The PDK used here is ASAP7 with modified .lib files: the timing, capacitance and power values were changed, while the .lef, .gds and wire RC files are unchanged. All results below are for the modified .lib, and differ from what the original PDK gives.

## src/rtl/alu4b_arbiter.sv

```systemverilog
`default_nettype none
// ============================================================================
//  Module   : alu4b_arbiter
//  Purpose  : Shares a single alu4b instance between two requesters. A
//             requester posts an op code and two 4-bit operands with a
//             req/ack handshake. The block grants one requester, drives the
//             ALU inputs from registers, and captures the seven-segment
//             pattern and the carry for that op into response registers.
//  Build    : define ALU_ARB_RR_EN for round-robin arbitration. When it is
//             left undefined, arbitration is fixed priority and requester 0
//             wins a tie.
//  Ports    :
//    clk            in   rising-edge clock
//    rst            in   synchronous reset, active-high
//    req0/req1      in   request from requester 0 / 1
//    op0/op1  [1:0] in   00 add, 01 sub, 10 AND, 11 OR
//    a0,b0,a1,b1    in   4-bit operands per requester
//    alu_a,alu_b    out  registered ALU operands
//    alu_s0,alu_s1  out  registered ALU select lines (s0 = op[0], s1 = op[1])
//    alu_seg  [6:0] in   ALU seg_out
//    alu_cout_som   in   ALU carry for add
//    alu_cout_sub   in   ALU carry for sub
//    ack0/ack1      out  one-cycle completion pulse per requester
//    rsp_seg  [6:0] out  captured segment pattern
//    rsp_cout       out  captured carry (0 for logic ops)
//    rsp_id         out  requester that owns the current response
//    busy           out  high while an operation is in flight
//  Revision : 1.0  initial release
// ============================================================================
module alu4b_arbiter (
    input  logic       clk,
    input  logic       rst,
    input  logic       req0,
    input  logic       req1,
    input  logic [1:0] op0,
    input  logic [1:0] op1,
    input  logic [3:0] a0,
    input  logic [3:0] b0,
    input  logic [3:0] a1,
    input  logic [3:0] b1,
    output logic [3:0] alu_a,
    output logic [3:0] alu_b,
    output logic       alu_s0,
    output logic       alu_s1,
    input  logic [6:0] alu_seg,
    input  logic       alu_cout_som,
    input  logic       alu_cout_sub,
    output logic       ack0,
    output logic       ack1,
    output logic [6:0] rsp_seg,
    output logic       rsp_cout,
    output logic       rsp_id,
    output logic       busy
);

    // ------------------------------------------------------------------
    // State encoding
    // ------------------------------------------------------------------
    localparam logic [1:0] c_IDLE = 2'd0;
    localparam logic [1:0] c_EXEC = 2'd1;
    localparam logic [1:0] c_DONE = 2'd2;

    localparam logic [1:0] c_OP_ADD = 2'b00;
    localparam logic [1:0] c_OP_SUB = 2'b01;

    logic [1:0] r_state;
    logic [1:0] w_state_next;

    logic [3:0] r_alu_a;
    logic [3:0] r_alu_b;
    logic       r_alu_s0;
    logic       r_alu_s1;
    logic       r_ack0;
    logic       r_ack1;
    logic [6:0] r_rsp_seg;
    logic       r_rsp_cout;
    logic       r_rsp_id;

    logic       w_req_any;
    logic       w_win_id;
    logic       w_grant;
    logic       w_capture;
    logic       w_cout_sel;
    logic [1:0] w_win_op;
    logic [3:0] w_win_a;
    logic [3:0] w_win_b;

    assign w_req_any = req0 | req1;

    // ------------------------------------------------------------------
    // Arbitration. A lone requester always wins; the preference only
    // matters when both requests are high on the same edge.
    // ------------------------------------------------------------------
`ifdef ALU_ARB_RR_EN
    logic r_rr_ptr;

    always_comb begin
        w_win_id = 1'b0;
        if (req0 && req1) begin
            w_win_id = r_rr_ptr;
        end else begin
            w_win_id = req1;
        end
    end

    // After every grant the preference moves to the requester that lost.
    always_ff @(posedge clk) begin
        if (rst) begin
            r_rr_ptr <= 1'b0;
        end else if (w_grant) begin
            r_rr_ptr <= ~w_win_id;
        end
    end
`else
    always_comb begin
        w_win_id = 1'b0;
        if (!req0 && req1) begin
            w_win_id = 1'b1;
        end
    end
`endif

    // Winner's request fields, muxed once so the grant path stays simple.
    always_comb begin
        w_win_op = op0;
        w_win_a  = a0;
        w_win_b  = b0;
        if (w_win_id) begin
            w_win_op = op1;
            w_win_a  = a1;
            w_win_b  = b1;
        end
    end

    // Carry selection uses the registered select lines, i.e. the op the
    // ALU is actually evaluating during EXEC.
    always_comb begin
        w_cout_sel = 1'b0;
        case ({r_alu_s1, r_alu_s0})
            c_OP_ADD: w_cout_sel = alu_cout_som;
            c_OP_SUB: w_cout_sel = alu_cout_sub;
            default:  w_cout_sel = 1'b0;
        endcase
    end

    // ------------------------------------------------------------------
    // FSM: state register
    // ------------------------------------------------------------------
    always_ff @(posedge clk) begin
        if (rst) begin
            r_state <= c_IDLE;
        end else begin
            r_state <= w_state_next;
        end
    end

    // ------------------------------------------------------------------
    // FSM: next state and per-state strobes
    // ------------------------------------------------------------------
    always_comb begin
        w_state_next = r_state;
        w_grant      = 1'b0;
        w_capture    = 1'b0;
        case (r_state)
            c_IDLE: begin
                if (w_req_any) begin
                    w_grant      = 1'b1;
                    w_state_next = c_EXEC;
                end
            end
            c_EXEC: begin
                w_capture    = 1'b1;
                w_state_next = c_DONE;
            end
            c_DONE: begin
                // Requests are deliberately ignored here; a req still high
                // on the next IDLE edge is treated as a fresh request.
                w_state_next = c_IDLE;
            end
            default: begin
                w_state_next = c_IDLE;
            end
        endcase
    end

    // ------------------------------------------------------------------
    // Datapath registers
    // ------------------------------------------------------------------
    always_ff @(posedge clk) begin
        if (rst) begin
            r_alu_a    <= 4'h0;
            r_alu_b    <= 4'h0;
            r_alu_s0   <= 1'b0;
            r_alu_s1   <= 1'b0;
            r_ack0     <= 1'b0;
            r_ack1     <= 1'b0;
            r_rsp_seg  <= 7'h00;
            r_rsp_cout <= 1'b0;
            r_rsp_id   <= 1'b0;
        end else begin
            // ack is a single-cycle pulse: cleared unless this is the
            // capture edge.
            r_ack0 <= 1'b0;
            r_ack1 <= 1'b0;

            // Operands are sampled only at grant and then held, so the ALU
            // sees stable inputs for all of EXEC and keeps them in IDLE.
            if (w_grant) begin
                r_alu_a  <= w_win_a;
                r_alu_b  <= w_win_b;
                r_alu_s0 <= w_win_op[0];
                r_alu_s1 <= w_win_op[1];
                r_rsp_id <= w_win_id;
            end

            if (w_capture) begin
                r_rsp_seg  <= alu_seg;
                r_rsp_cout <= w_cout_sel;
                r_ack0     <= ~r_rsp_id;
                r_ack1     <= r_rsp_id;
            end
        end
    end

    // ------------------------------------------------------------------
    // Outputs
    // ------------------------------------------------------------------
    assign alu_a    = r_alu_a;
    assign alu_b    = r_alu_b;
    assign alu_s0   = r_alu_s0;
    assign alu_s1   = r_alu_s1;
    assign ack0     = r_ack0;
    assign ack1     = r_ack1;
    assign rsp_seg  = r_rsp_seg;
    assign rsp_cout = r_rsp_cout;
    assign rsp_id   = r_rsp_id;
    assign busy     = (r_state != c_IDLE);

endmodule
`default_nettype wire

```

## config.mk

```make
export PLATFORM = asap7
export DESIGN_NAME = alu4b_arbiter
export DESIGN_NICKNAME = d
export VERILOG_FILES = /design/src/rtl/alu4b_arbiter.sv
export SDC_FILE = /design/constraint.sdc
export NUM_CORES = 1
export LEC_CHECK = 0
export BUFFER_PORTS_ARGS = -buffer_cell BUFx2_ASAP7_75t_R
export CAP_MARGIN = 15
export CORE_MARGIN = 1
export CORE_UTILIZATION = 45
export CORNER = WC
export CTS_CLUSTER_DIAMETER = 40
export DETAILED_ROUTE_END_ITERATION = 8
export GPL_TIMING_DRIVEN = 0
export PLACE_DENSITY = 0.89
export SYNTH_ARGS = -nofsm -noshare
export SYNTH_HDL_FRONTEND = slang
export SYNTH_SLANG_ARGS = --single-unit
export TNS_END_PERCENT = 30
export WC_NLDM_LIB_FILES = /design/modified/asap7sc7p5t_AO_RVT_SS_nldm_211120.lib /design/modified/asap7sc7p5t_INVBUF_RVT_SS_nldm_220122.lib /design/modified/asap7sc7p5t_OA_RVT_SS_nldm_211120.lib /design/modified/asap7sc7p5t_SIMPLE_RVT_SS_nldm_211120.lib /design/modified/asap7sc7p5t_SEQ_RVT_SS_nldm_220123.lib
```

## constraint.sdc

```tcl
# times in ps, capacitances in fF
create_clock -name clk -period 570 [get_ports clk]
set_clock_uncertainty 15 [all_clocks]
set_input_delay 114 -clock clk [delete_from_list [all_inputs] [get_ports clk]]
set_output_delay 114 -clock clk [all_outputs]
set_load 1 [all_outputs]
```

## asap7_excerpts/config.mk

```make
# From asap7/config.mk (excerpt)
# A value set with ?= is a default, which the design's own settings replace.
export DONT_USE_CELLS          = *x1p*_ASAP7* *xp*_ASAP7*
export DONT_USE_CELLS          += SDF* ICG*
export PLACE_DENSITY ?= 0.60
export MIN_ROUTING_LAYER       ?= M2
export MIN_CLK_ROUTING_LAYER   ?= M4
export MAX_ROUTING_LAYER       ?= M7
```

## asap7_excerpts/tech.lef

```lef
# From asap7/lef/asap7_tech_1x_201209.lef (excerpt)
LAYER M2
  TYPE ROUTING ;
  DIRECTION HORIZONTAL ;
  WIDTH 0.018 ;
  PITCH 0.045 0.036 ;
END M2
LAYER M3
  TYPE ROUTING ;
  DIRECTION VERTICAL ;
  PITCH 0.036 ;
  WIDTH 0.018 ;
END M3
LAYER M4
  TYPE ROUTING ;
  DIRECTION HORIZONTAL ;
  PITCH 0.048 ;
  WIDTH 0.024 ;
END M4
LAYER M5
  TYPE ROUTING ;
  DIRECTION VERTICAL ;
  PITCH 0.048 ;
  WIDTH 0.024 ;
END M5
LAYER M6
  TYPE ROUTING ;
  DIRECTION HORIZONTAL ;
  PITCH 0.064 ;
  WIDTH 0.032 ;
END M6
LAYER M7
  TYPE ROUTING ;
  DIRECTION VERTICAL ;
  PITCH 0.064 ;
  WIDTH 0.032 ;
  TYPE ROUTING ;
  DIRECTION VERTICAL ;
END M7
# From asap7/lef/asap7sc7p5t_28_R_1x_220121a.lef (excerpt)
SITE asap7sc7p5t
  CLASS CORE ;
  SIZE 0.054 BY 0.270 ;
END asap7sc7p5t
```

## asap7_excerpts/setRC.tcl

```tcl
# From asap7/setRC.tcl (excerpt)
# kohm/um and fF/um, for estimates until the routed wires are extracted.
set_layer_rc -layer M2 -resistance 4.62311E-02 -capacitance 1.84542E-01
set_layer_rc -layer M3 -resistance 3.63251E-02 -capacitance 1.53955E-01
set_layer_rc -layer M4 -resistance 2.03083E-02 -capacitance 1.89434E-01
set_layer_rc -layer M5 -resistance 1.93005E-02 -capacitance 1.71593E-01
set_layer_rc -layer M6 -resistance 1.18619E-02 -capacitance 1.76146E-01
set_layer_rc -layer M7 -resistance 1.25311E-02 -capacitance 1.47030E-01
set_wire_rc -signal -resistance 3.23151E-02 -capacitance 1.73323E-01
set_wire_rc -clock -resistance 5.13971E-02 -capacitance 1.44549E-01
```

## asap7_excerpts/modified/cells.lib

```liberty
/* modified .lib (not the original values) */
/* Excerpt of the modified library that the flow read. It holds, for a selection of cell families,
   the type with the most instances after synthesis (run 1). It also covers part of the worst setup
   path after layout (run 1). Delay tables are given for some arcs of that path, cut to the rows and
   columns near its slews and loads. Further tables are examples, with their first few index points
   only. Units and nominal conditions, the same in each file, are given once. Other cells,
   attributes and tables are omitted. */
/* /design/modified/asap7sc7p5t_AO_RVT_SS_nldm_211120.lib (modified) */
library (asap7sc7p5t_AO_RVT_SS_nldm_211120) {
  delay_model : table_lookup;
  capacitive_load_unit (1,ff);
  leakage_power_unit : "1pW";
  time_unit : "1ps";
  voltage_unit : "1V";
  input_threshold_pct_fall : 50;
  input_threshold_pct_rise : 50;
  nom_voltage : 0.63;
  output_threshold_pct_fall : 50;
  output_threshold_pct_rise : 50;
  slew_lower_threshold_pct_fall : 10;
  slew_lower_threshold_pct_rise : 10;
  slew_upper_threshold_pct_fall : 90;
  slew_upper_threshold_pct_rise : 90;
  lu_table_template (delay_template_7x7_x1) {
    variable_1 : input_net_transition;
    variable_2 : total_output_net_capacitance;
  }
  power_lut_template (power_template_7x7_x1) {
    variable_1 : input_transition_time;
    variable_2 : total_output_net_capacitance;
  }
  cell (AO21x1_ASAP7_75t_R) {
    area : 0.08748;
    leakage_power () {
      value : 845.652;
    }
    pin (Y) {
      direction : output;
      function : "(A1 * A2) + (B)";
      timing () {
        related_pin : "A1";
        timing_sense : positive_unate;
        timing_type : combinational;
        cell_rise (delay_template_7x7_x1) {
          index_1 ("5, 10, 20");
          index_2 ("0.72, 1.44");
          values ( \
            "27.7194, 33.6178", \
            "29.1378, 35.0398", \
            "31.8814, 37.7448" \
          );
        }
      }
      internal_power () {
        related_pin : "B";
        when : "(!A1 * !A2)";
        rise_power (power_template_7x7_x1) {
          index_1 ("5, 10, 20");
          index_2 ("0.72, 1.44");
          values ( \
            "0.112292, 0.115975", \
            "0.109039, 0.112865", \
            "0.103058, 0.106444" \
          );
        }
      }
    }
    pin (A1) {
      direction : input;
      capacitance : 0.715163;
      rise_capacitance : 0.715163;
      fall_capacitance : 0.704813;
    }
    pin (A2) {
      direction : input;
      capacitance : 0.73427;
      rise_capacitance : 0.733939;
      fall_capacitance : 0.73427;
    }
    pin (B) {
      direction : input;
      capacitance : 0.735506;
      rise_capacitance : 0.730224;
      fall_capacitance : 0.735506;
    }
  }
}
/* /design/modified/asap7sc7p5t_INVBUF_RVT_SS_nldm_220122.lib (modified) */
library (asap7sc7p5t_INVBUF_RVT_SS_nldm_211120) {
  lu_table_template (delay_template_7x7_x1) {
    variable_1 : input_net_transition;
    variable_2 : total_output_net_capacitance;
  }
  cell (BUFx2_ASAP7_75t_R) {
    area : 0.0729;
    leakage_power () {
      value : 1112.68;
    }
    pin (Y) {
      direction : output;
      function : "A";
      timing () {
        related_pin : "A";
        timing_sense : positive_unate;
        timing_type : combinational;
        cell_rise (delay_template_7x7_x1) {
          index_1 ("10, 20, 40");
          index_2 ("1.44, 2.88");
          values ( \
            "17.0977, 20.5566", \
            "19.433, 22.8608", \
            "23.8563, 27.2973" \
          );
        }
      }
    }
    pin (A) {
      direction : input;
      capacitance : 0.592605;
      rise_capacitance : 0.592605;
      fall_capacitance : 0.592459;
    }
  }
  cell (INVx1_ASAP7_75t_R) {
    area : 0.04374;
    leakage_power () {
      value : 601.084;
    }
    pin (Y) {
      direction : output;
      function : "!A";
      timing () {
        related_pin : "A";
        timing_sense : negative_unate;
        timing_type : combinational;
        cell_rise (delay_template_7x7_x1) {
          index_1 ("10, 20, 40");
          index_2 ("1.44, 2.88, 5.76");
          values ( \
            "12.1546, 19.0114, 32.6344", \
            "14.8213, 21.6935, 35.3005", \
            "19.8514, 27.3103, 40.9566" \
          );
        }
      }
    }
    pin (A) {
      direction : input;
      capacitance : 0.561403;
      rise_capacitance : 0.561403;
      fall_capacitance : 0.560769;
    }
  }
}
/* /design/modified/asap7sc7p5t_OA_RVT_SS_nldm_211120.lib (modified) */
library (asap7sc7p5t_OA_RVT_SS_nldm_211120) {
  lu_table_template (delay_template_7x7_x1) {
    variable_1 : input_net_transition;
    variable_2 : total_output_net_capacitance;
  }
  power_lut_template (power_template_7x7_x1) {
    variable_1 : input_transition_time;
    variable_2 : total_output_net_capacitance;
  }
  cell (OA21x2_ASAP7_75t_R) {
    area : 0.10206;
    leakage_power () {
      value : 1322.71;
    }
    pin (Y) {
      direction : output;
      function : "(A1 * B) + (A2 * B)";
      timing () {
        related_pin : "A1";
        timing_sense : positive_unate;
        timing_type : combinational;
        cell_rise (delay_template_7x7_x1) {
          index_1 ("5, 10");
          index_2 ("1.44, 2.88");
          values ( \
            "25.6677, 30.5996", \
            "26.9691, 31.9078" \
          );
        }
      }
      internal_power () {
        related_pin : "B";
        when : "(!A1 * A2)";
        rise_power (power_template_7x7_x1) {
          index_1 ("5, 10");
          index_2 ("1.44, 2.88");
          values ( \
            "0.195469, 0.204055", \
            "0.192734, 0.201018" \
          );
        }
      }
    }
    pin (A1) {
      direction : input;
      capacitance : 0.687427;
      rise_capacitance : 0.681164;
      fall_capacitance : 0.687427;
    }
    pin (A2) {
      direction : input;
      capacitance : 0.727518;
      rise_capacitance : 0.727518;
      fall_capacitance : 0.726474;
    }
    pin (B) {
      direction : input;
      capacitance : 0.712355;
      rise_capacitance : 0.712355;
      fall_capacitance : 0.704233;
    }
  }
}
/* /design/modified/asap7sc7p5t_SIMPLE_RVT_SS_nldm_211120.lib (modified) */
library (asap7sc7p5t_SIMPLE_RVT_SS_nldm_211120) {
  lu_table_template (delay_template_7x7_x1) {
    variable_1 : input_net_transition;
    variable_2 : total_output_net_capacitance;
  }
  cell (AND2x4_ASAP7_75t_R) {
    area : 0.1458;
    pin (Y) {
      direction : output;
      function : "(A * B)";
      timing () {
        related_pin : "B";
        timing_sense : positive_unate;
        timing_type : combinational;
        cell_fall (delay_template_7x7_x1) {
          index_1 ("20, 40, 80, 160");
          index_2 ("2.88, 5.76, 11.52");
          values ( \
            "32.0952, 36.671, 44.4897", \
            "39.1003, 43.5546, 51.3612", \
            "49.8289, 54.6839, 62.7655", \
            "64.2595, 69.6949, 78.1693" \
          );
        }
      }
    }
    pin (A) {
      direction : input;
      capacitance : 1.32441;
      rise_capacitance : 1.32441;
      fall_capacitance : 1.29724;
    }
    pin (B) {
      direction : input;
      capacitance : 1.27167;
      rise_capacitance : 1.27092;
      fall_capacitance : 1.27167;
    }
  }
  cell (AND3x1_ASAP7_75t_R) {
    area : 0.08748;
    leakage_power () {
      value : 1070.54;
    }
    pin (Y) {
      direction : output;
      function : "(A * B * C)";
    }
    pin (A) {
      direction : input;
      capacitance : 0.762649;
      rise_capacitance : 0.760394;
      fall_capacitance : 0.762649;
    }
    pin (B) {
      direction : input;
      capacitance : 0.710475;
      rise_capacitance : 0.710475;
      fall_capacitance : 0.697758;
    }
    pin (C) {
      direction : input;
      capacitance : 0.709377;
      rise_capacitance : 0.709377;
      fall_capacitance : 0.694202;
    }
  }
  cell (NAND2x1_ASAP7_75t_R) {
    area : 0.08748;
    leakage_power () {
      value : 887.313;
    }
    pin (Y) {
      direction : output;
      function : "(!A) + (!B)";
      timing () {
        related_pin : "A";
        timing_sense : negative_unate;
        timing_type : combinational;
        cell_rise (delay_template_7x7_x1) {
          index_1 ("5, 10, 20");
          index_2 ("0.72, 1.44");
          values ( \
            "8.90676, 11.731", \
            "9.8851, 12.7336", \
            "11.9901, 14.8213" \
          );
        }
      }
    }
    pin (A) {
      direction : input;
      capacitance : 0.924899;
      rise_capacitance : 0.924899;
      fall_capacitance : 0.89242;
    }
    pin (B) {
      direction : input;
      capacitance : 0.924444;
      rise_capacitance : 0.924352;
      fall_capacitance : 0.924444;
    }
  }
  cell (NOR2x1_ASAP7_75t_R) {
    area : 0.08748;
    leakage_power () {
      value : 1027.92;
    }
    pin (Y) {
      direction : output;
      function : "(!A * !B)";
      timing () {
        related_pin : "A";
        timing_sense : negative_unate;
        timing_type : combinational;
        cell_rise (delay_template_7x7_x1) {
          index_1 ("5, 10");
          index_2 ("0.72, 1.44");
          values ( \
            "9.90074, 13.2023", \
            "11.0595, 14.3856" \
          );
        }
      }
    }
    pin (A) {
      direction : input;
      capacitance : 1.23167;
      rise_capacitance : 1.19615;
      fall_capacitance : 1.23167;
    }
    pin (B) {
      direction : input;
      capacitance : 1.25191;
      rise_capacitance : 1.25191;
      fall_capacitance : 1.24965;
    }
  }
}
/* /design/modified/asap7sc7p5t_SEQ_RVT_SS_nldm_220123.lib (modified) */
library (asap7sc7p5t_SEQ_RVT_SS_nldm_220123) {
  lu_table_template (delay_template_7x7) {
    variable_1 : input_net_transition;
    variable_2 : total_output_net_capacitance;
  }
  power_lut_template (passive_power_template_7x1) {
    variable_1 : input_transition_time;
  }
  cell (DFFHQNx1_ASAP7_75t_R) {
    area : 0.2916;
    leakage_power () {
      value : 1794.5;
    }
    pin (QN) {
      direction : output;
      function : "IQN";
      timing () {
        related_pin : "CLK";
        timing_sense : non_unate;
        timing_type : rising_edge;
        cell_fall (delay_template_7x7) {
          index_1 ("20, 40");
          index_2 ("0.72, 1.44, 2.88");
          values ( \
            "63.9625, 71.1039, 82.3539", \
            "69.8377, 76.9756, 88.2283" \
          );
        }
      }
    }
    pin (CLK) {
      direction : input;
      capacitance : 0.491302;
      rise_capacitance : 0.491224;
      fall_capacitance : 0.491302;
      internal_power () {
        when : "(!D * !QN)";
        fall_power (passive_power_template_7x1) {
          index_1 ("5, 10");
          values ( \
            "0.609258, 0.606419" \
          );
        }
      }
    }
    pin (D) {
      direction : input;
      capacitance : 0.577199;
      rise_capacitance : 0.577199;
      fall_capacitance : 0.570523;
    }
    ff (IQN,IQNN) {
      clocked_on : "CLK";
      next_state : "!D";
    }
  }
}
```

Results with the modified .lib:
# After elaboration in Yosys (flattened, before gate mapping)

Index checks and enable logic that the tools add are counted.

Reduce and logical (&&, ||, !) cells: 6
Bitwise gates (word level): 3
Eq/ne operators: 3
Muxes and demuxes: 10

Operators with widths:

| operator                                       | count |
|---|---|
| 2-to-1 mux 4 bit                               | 2 |
| == test 2 x 1 -> 1 bit (second input constant) | 2 |
| logical NOT 2 bit                              | 2 |
| 2-to-1 mux 1 bit                               | 4 |
| 2-to-1 mux 2 bit                               | 2 |
| one-hot mux 2 bit (2 select lines)             | 1 |
| inequality test 2 bit (second input constant)  | 1 |
| NOT 1 bit                                      | 2 |
| one-hot mux 1 bit (2 select lines)             | 1 |
| nonzero test 2 bit                             | 1 |
| OR reduction 2 bit                             | 1 |
| logical AND 1 bit                              | 1 |
| logical NOT 1 bit                              | 1 |
| bitwise OR 1 bit                               | 1 |

Flip-flop bits (word level): 23
Logic and storage cells: 32
Output and inout bits: 22

# Depth between registers and ports, before layout

Gate-level depths: netlist (run 1).

Depth in word-level cells: 4
Gate-level depth with buffers: 5

# Least setup slack after synthesis (run 1)

No wires, ideal clock.

Path kind: input -> register
Start point: input rst
End point: register r_alu_s1, in the netlist alu_s1
Slack: 285.8 ps
Required time: 530.6 ps
Buffers on the path: 2
Library setup time: 24.4 ps
Cell stages on the path: 5
Data arrival time: 244.8 ps
Path through: INVx1 > BUFx2 > BUFx2 > OA21x2 > OA21x2

RTL lines:

| item                   | RTL line | RTL |
|---|---|---|
| start: declaration     | 32       | `input logic rst,` |
| end signal: assignment | 212      | `r_alu_s1 <= w_win_op[1];` |
| end: declaration       | 72       | `logic r_alu_s1;` |

# Worst setup path in the final report (run 1)

Start point: register r_state[0]
End point: output busy

Cells in the longest elaborated chain, start to end: 1

Ends and longest elaborated chain:

| item                     | RTL line | RTL |
|---|---|---|
| start: declaration       | 66       | `logic [1:0] r_state;` |
| start signal: assignment | 151      | `r_state <= c_IDLE;` |
| start signal: assignment | 153      | `r_state <= w_state_next;` |
| nonzero test 2 bit       | 237      | `assign busy = (r_state != c_IDLE);` |
| end: declaration         | 53       | `output logic busy` |

No other way between the ends.

# Use of the excerpt's cells after synthesis (run 1)

Instances and area:

| library cell                 | count | area of all instances (µm²) |
|---|---|---|
| DFFHQNx1                     | 23    | 6.707 |
| INVx1                        | 23    | 1.006 |
| OA21x2                       | 22    | 2.245 |
| AO21x1                       | 18    | 1.575 |
| AND3x1                       | 10    | 0.875 |
| BUFx2                        | 5     | 0.364 |
| NAND2x1                      | 2     | 0.175 |
| AND2x4                       | 1     | 0.146 |
| NOR2x1                       | 1     | 0.087 |
| types not in the excerpt (9) | 20    | 2.172 |
| all cells                    | 125   | 15.353 |

# Cell delays on the worst setup path of the routed design (run 1)

With extracted wires. A load is pins plus wire; the timer also models wire resistance, so a delay can differ from the table's value at that load.

Path kind: register -> output
Clock arrival at the launching flip-flop: 45.2 ps

Arc by arc:

| library cell | pins      | edges        | wire delay to the input (ps) | input transition (ps) | output load (fF) | cell delay (ps) |
|---|---|---|---|---|---|---|
| DFFHQNx1     | CLK -> QN | rise -> fall | 0.0                          | 39.6                  | 2.43             | 84.5 |
| AND2x4       | B -> Y    | fall -> fall | 0.1                          | 43.9                  | 3.35             | 40.7 |
| INVx1        | A -> Y    | fall -> rise | 0.3                          | 16.6                  | 1.59             | 14.5 |
| BUFx2        | A -> Y    | rise -> rise | 0.3                          | 20.7                  | 1.12             | 18.8 |

Data arrival time: 204.6 ps
Required time: 441.0 ps
Slack: 236.4 ps

Results with the modified .lib:
==> qor.log, run 1 <==
qor: status.status completed
qor: pwr.net-switching-power 25.19 uW
qor: worst_setup_path.crit_path_max_fanout 3
qor: clocking.postCtsSetupRepairBufs 0
qor: layout.areaGrowthSynthToFinish 35.33%
qor: floorplanning.die_area 61.47 um^2
qor: min_path.worstHoldPathCells 2
qor: clocking.cts.path.max_buffers 2
qor: routing.m4_length 47 um
qor: global_route.first_global_vias 1267
qor: clocking.path_clk_slew 40 ps
qor: layout.finish.net_count 217
qor: place.dpl.hpwl 262.3 um
qor: global_route.grt_first_pass_wirelength 525 um
qor: clocking.cts_inserted_buffers 3
qor: layout.drive_gt1_share 56.28%
qor: routing.drtAntennaViolNets 0
qor: min_path.min_delay_endpoint rsp_id
qor: sta.final_hold_viol_count 0
qor: pwr.p_leak 0.1516 uW
qor: worst_setup_path.critical_path.endpoint_type output port
qor: routing.dr.max_layer_used M5
qor: pwr.powerDensity 5488 nW/um^2
qor: synth.synthesis.yosys.warnings 1
qor: routing.drt-vias-per-instance 5.453
qor: clocking.holdBufCountCts 0
qor: floorplanning.initial_util 46.86%
qor: worst_setup_path.worst-r2r-cell-count 5
qor: routing.detailed_routing_iteration_count_for_the_pre_antenna_repair_pass 2
qor: sta.setup_tns 0 ps
qor: pwr.power_frac_clock 17.1%
qor: worst_setup_path.cp.arrival 205 ps
qor: synth.synth_top_cells_by_count DFFHQNx1, INVx1, OA21x2
qor: synth.synth_largest_type_area_fraction 43.68%
qor: synth.postSynthAreaPerCell 0.1228 um^2
qor: floorplanning.dieHeight 7.840 um
qor: synth.synth-async-reset-ratio 0%
qor: worst_setup_path.reg2reg_to alu_b[0]
qor: synth.synth_fp_nets 158
qor: floorplanning.io_pins 55
qor: worst_setup_path.cp_data_required_time 441 ps
qor: worst_setup_path.r2r-start r_state[0]
qor: clocking.clkSinkCount 23
qor: synth.seq_area_frac_synth 43.68%
qor: sta.setup-violations-final 0
qor: synth.synth_flop_cell DFFHQNx1
qor: min_path.hold_wc_path_type input pin to flop
qor: floorplanning.core_area 32.76 um^2
qor: place.port_buffers 54
qor: global_route.grt.total_usage 6.705%
qor: clocking.postCtsResizedCells 0
qor: routing.vias 1227
qor: routing.drc_markers 0
qor: floorplanning.core.rowCount 21
qor: sta.final.min_clock_period 333.6 ps
qor: sta.worst_slew_pin_slew 107.8 ps
qor: floorplanning.die_width 7.840 um
qor: global_route.grt_start_max_net_pins 13
qor: synth.post_synth_inst_count 125
qor: sta.finalHoldWorstSlack 55.14 ps
qor: pwr.p_seq_share 51.4%
qor: sta.period_share 58.52%
qor: pwr.pwr-share-comb 31.6%
qor: routing.post_detailed_route_wirelength_per_cell 1.382 um
qor: synth.cell_area_synth 15.35 um^2
qor: clocking.cts_tree built
qor: pwr.power.switching_fraction 22.09%
qor: flow_run.cap_violations 0
qor: place.gp_congestion 0.5277
qor: clocking.clock_tree.htree_level_count 1
qor: worst_setup_path.crit_type flop to output port
qor: routing.drt_iter0_drc 7
qor: worst_setup_path.r2r_slack 303 ps
qor: routing.wirelength 311 um
qor: min_path.worst_hold_start rst
qor: global_route.gr-total-overflow 0
qor: synth.synth_top_cells_by_area DFFHQNx1, OA21x2, AO21x1
qor: sta.setup_repair_after_global_routing_missed_its_margin no
qor: routing.wl_m2 117 um
qor: synth.netlist-cell-type-count 18
qor: clocking.source_to_sink_clock_delay_at_the_later_pin_of_the_worst_skew_pair 45 ps
qor: worst_setup_path.cp-start-kind flop
qor: clocking.library_cell_used_as_clock_root_buffer BUFx2
qor: pwr.irDropWorstVdd 3382 uV
qor: synth.yosys.area.top_type DFFHQNx1
qor: sta.max_transition_margin 66.31%
qor: sta.count_of_final_max_slew_check_failures 0
qor: sta.peak_clock_frequency_supported_by_timing 2.998 GHz
qor: routing.wl_m3 132 um
qor: pwr.p_int 88.69 uW
qor: layout.antenna-diode-count 0
qor: synth.synth_seq_cells 23
[registers in the layout (all words and copies together) (netlist names), 2 cells and up]
signal / count
rsp_seg: 7
r_state: 2
alu_a: 4
alu_b: 4
[cell usage in the layout, fill, tap and decap left out, drive strengths merged]
cell | Yosys | routed
AND2 | 6 | 6
AND3 | 11 | 11
AND4 | 1 | 1
AO21 | 18 | 18
BUF | 7 | 64
DFFHQN | 23 | 23
INV | 25 | 26
NAND2 | 2 | 2
NOR2 | 1 | 1
OA21 | 22 | 22
OA211 | 7 | 7
OA22 | 1 | 1
OAI21 | 1 | 1
[cells by family after synthesis]
group	Yosys count	share of synthesized area, %
buf+inv	32	11.21
compound gates	49	31.91
simple gates	21	13.20
flops	23	43.68
[power groups by stage]
stage	combinational (uW)	clock (uW)	sequential [uW]
final	36.0	19.5	58.6
after global routing	37.4	20.8	58.7
after CTS	36.2	20.0	58.6
after detailed placement	36.1	0	60.6
after global placement	35.7	0	60.6
after floorplan	23.3	0	60.5
[critical path: stages, from the launching register on]
cell      delay (ps)
DFFHQNx1          85
AND2x4            41
INVx1             15
BUFx2             19
[per-stage QoR]
| stage | worst slack [ps] | cell area, um^2 | total power [uW] | cells | utilization [%] |
|---|---|---|---|---|---|
| floorplan | 285.8 | 15.35 | 83.78 | 125 | - |
| global placement | 253.0 | 20.51 | 96.29 | 221 | 62.62 |
| detailed placement | 252.5 | 20.51 | 96.69 | 221 | 62.62 |
| CTS | 233.7 | 20.78 | 114.8 | 225 | 63.42 |
| global route | 229.2 | 20.78 | 116.9 | 225 | 63.42 |
| finish | 236.4 | 20.78 | 114.0 | 225 | 63.42 |
[how the worst max path moves through the flow]
stage                    start      to  slack, ps
detailed placement         rst  alu_s1        252
global route        r_state[0]    busy        229
finish              r_state[0]    busy        236
CTS                 r_state[0]    busy        234
global placement           rst  alu_s1        253
floorplan                  rst  alu_s1        286
[area by class of cell]
type	count	area [um^2]
buffer	7	0.5978
clock buffer	3	0.2187
sequential	23	6.707
inverter	25	1.123
tap	42	1.225
timing repair buffer	54	3.937
fill	198	11.98
clock inverter	1	0.04374
multi-input combinational	70	6.926
[layer usage]
metal  GRT usage (%)  vias to the layer above
M3             12.29                       75
M7                 0                        -
M4             5.069                       18
M1                 -                      528
M2             13.48                      606
M6                 0                        0
M5             2.522                        0
Note: power is estimated with default switching activity, not from simulation.
==> run 2: changes to the inputs <==
--- a/config.mk
+++ b/config.mk
@@ -8,7 +8,7 @@
 export BUFFER_PORTS_ARGS = -buffer_cell BUFx2_ASAP7_75t_R
 export CAP_MARGIN = 15
 export CORE_MARGIN = 1
-export CORE_UTILIZATION = 45
+export CORE_UTILIZATION = 43
 export CORNER = WC
 export CTS_CLUSTER_DIAMETER = 40
 export DETAILED_ROUTE_END_ITERATION = 8
==> constraint.sdc (replaced) <==
# times in ps, capacitances in fF
create_clock -name clk -period 275 [get_ports clk]
set_clock_uncertainty 15 [all_clocks]
set_input_delay 55 -clock clk [delete_from_list [all_inputs] [get_ports clk]]
set_output_delay 55 -clock clk [all_outputs]
set_load 1 [all_outputs]
Results with the modified .lib:
==> qor.log, run 2 (synthesis results as in run 1) <==
qor: pwr.p_leak 0.1537 uW [+1.4%]
qor: worst_setup_path.cp-start-kind flop
qor: worst_setup_path.critical_path.endpoint_type output port
qor: global_route.grt_start_max_net_pins 13 [unchanged]
qor: pwr.pwr-share-comb 31.8% [+0.2 points]
qor: sta.final_hold_viol_count 0 [unchanged]
qor: sta.setup_tns 0 ps [unchanged]
qor: global_route.grt_first_pass_wirelength 501 um [-4.6%]
qor: routing.drt_iter0_drc 2 [-5]
qor: layout.antenna-diode-count 0 [unchanged]
qor: sta.peak_clock_frequency_supported_by_timing 3.766 GHz
qor: global_route.gr-total-overflow 0 [unchanged]
qor: pwr.p_seq_share 50.8% [-0.6 points]
qor: flow_run.cap_violations 0 [unchanged]
qor: worst_setup_path.crit_path_max_fanout 3 [unchanged]
qor: floorplanning.core_area 33.68 um^2 [+2.8%]
qor: sta.max_transition_margin 67.15% [+0.84 points]
qor: sta.period_share 96.57%
qor: floorplanning.die_area 63.60 um^2 [+3.5%]
qor: clocking.clock_tree.htree_level_count 1 [unchanged]
qor: floorplanning.core.rowCount 21 [unchanged]
qor: sta.setup_repair_after_global_routing_missed_its_margin no
qor: pwr.p_int 185.1 uW [+110%]
qor: worst_setup_path.cpMaxStageDelayCell DFFHQNx1
qor: layout.fillerInstances 189 [-4.5%]
qor: layout.drive_gt1_share 57.53% [+1.2 points]
qor: layout.areaGrowthSynthToFinish 36.84%
qor: clocking.source_to_sink_clock_delay_at_the_later_pin_of_the_worst_skew_pair 46 ps [about the same]
qor: layout.layout_commonest_cell BUFx2
qor: sta.final.min_clock_period 265.6 ps
qor: layout.final_cell_mix BUFx2, INVx1, DFFHQNx1
qor: clocking.clkSinkCount 23 [unchanged]
qor: place.gp_congestion 0.5141 [-2.6%]
qor: sta.setup-violations-final 0 [unchanged]
qor: worst_setup_path.worst_path_largest_cell_delay 82 ps [-3 ps]
qor: routing.wl_m2 122 um [+4.3%]
qor: clocking.path_clk_slew 41 ps [about the same]
qor: floorplanning.die_width 7.975 um [+1.7%]
qor: worst_setup_path.cp_data_required_time 205 ps [-236 ps]
qor: pwr.design_power_total 238.6 uW [+110%]
qor: clocking.cts_tree built
qor: min_path.hold_wc_path_type input pin to flop
qor: pwr.powerDensity 11360 nW/um^2 [+110%]
qor: clocking.cts.path.max_buffers 2 [unchanged]
qor: floorplanning.dieHeight 7.975 um [+1.7%]
qor: clocking.library_cell_used_as_clock_root_buffer BUFx2
qor: layout.utilization 62.38% [-1.0 points]
qor: global_route.first_global_vias 1197 [-5.5%]
qor: routing.m4_length 52 um [+11%]
qor: status.status completed
qor: floorplanning.initial_util 45.58% [-1.3 points]
qor: routing.wirelength 309 um [-0.64%]
qor: routing.drt-vias-per-instance 5.531 [+1.4%]
qor: place.port_buffers 54 [unchanged]
qor: pwr.power.switching_fraction 22.35% [+0.26 points]
qor: pwr.power_frac_clock 17.4% [+0.3 points]
qor: routing.drc_markers 0 [unchanged]
qor: clocking.cts_inserted_buffers 3 [unchanged]
qor: pwr.net-switching-power 53.33 uW [+110%]
qor: floorplanning.io_pins 55 [unchanged]
qor: sta.worst_slew_pin_slew 105.1 ps [-2.695 ps]
qor: worst_setup_path.crit_type flop to output port
qor: routing.post_detailed_route_wirelength_per_cell 1.355 um [-2.0%]
qor: routing.detailed_routing_iteration_count_for_the_pre_antenna_repair_pass 2 [unchanged]
qor: routing.vias 1261 [+2.8%]
qor: layout.largest_reg_flops 7 [unchanged]
qor: worst_setup_path.cp.arrival 196 ps [-9 ps]
qor: place.dpl.hpwl 260.1 um [-0.84%]
qor: routing.wl_m3 122 um [-7.6%]
qor: pwr.irDropWorstVdd 3531 uV [+4.4%]
qor: global_route.grt.total_usage 6.228% [-0.48 points]
qor: layout.finish.net_count 220 [+1.4%]
qor: sta.count_of_final_max_slew_check_failures 0 [unchanged]
qor: routing.drtAntennaViolNets 0 [unchanged]
qor: worst_setup_path.critical_path.cell_chain AND2x4, INVx2, BUFx2
## run 2: cell types whose count changed in the layout (fill, tap and decap cells not counted), sizes merged
cell / change
BUF: +3
## run 2: cell type report
class / instances / area (um^2) / share of cell area (%)
plain buffers: 7 / 0.5978 / 2.845
clock buffers: 3 / 0.2187 / 1.041
clock inverters: 1 / 0.04374 / 0.2082
inverters: 25 / 1.137 / 5.413
multi-input cells: 70 / 6.926 / 32.96
flip-flops and latches: 23 / 6.707 / 31.92
well taps: 42 / 1.225 / 5.829
repair buffers: 57 / 4.155 / 19.78
## run 2: what timing repair did
item | in CTS | in global routing
pin swaps | 0 | 1
endpoints found under the setup margin | 1 | 1
setup buffers | 1 | 1
hold buffers | 1 | 0
gates cloned | 0 | 0
gates resized for setup | 0 | 1
endpoints found under the hold margin | 1 | 0
## run 2: worst max-delay path: cells and delay by family (launching register included)
family / cells / cell delay [ps]
buffers and inverters: 2 / 26
flip-flops: 1 / 82
AND/OR/NAND/NOR: 1 / 41
## run 2: routing by layer
| layer | vias up | share of wire [%] | track usage, % |
|---|---|---|---|
| M7 | - | 0 | 0 |
| M6 | 0 | 0 | 0 |
| M5 | 0 | 3.9 | 2.011 |
| M4 | 15 | 17 | 5.260 |
| M3 | 86 | 39 | 10.98 |
| M2 | 626 | 39 | 12.80 |
| M1 | 534 | - | - |
## run 2: final timing paths
path              start  slack (ps)       end  depth (start not counted)
max          r_state[0]           9      busy                          3
min                 rst           8    rsp_id                          3
max reg2reg  r_state[1]          14  alu_b[0]                          5
min reg2reg      rsp_id          74    rsp_id                          2
## run 2: stage by stage
step	worst slack, ps	hold WS (ps)	std cells	area, um^2
2_1_floorplan	19.88	33.93	125	15.35
3_3_place_gp	11.84	51.34	221	20.51
3_5_place_dp	11.53	51.70	221	20.51
4_1_cts	0.8408	7.839	227	20.92
5_1_grt	2.124	8.871	228	21.01
6_report	9.439	8.176	228	21.01
## run 2: power groups by stage
stage	Clock [uW]	Sequential (uW)	Combinational, uW
after detailed placement	0	126	74.5
final	41.4	121	75.9
after global routing	44.0	121	78.8
after CTS	41.9	121	75.6
after floorplan	0	125	48.2
after global placement	0	125	73.9
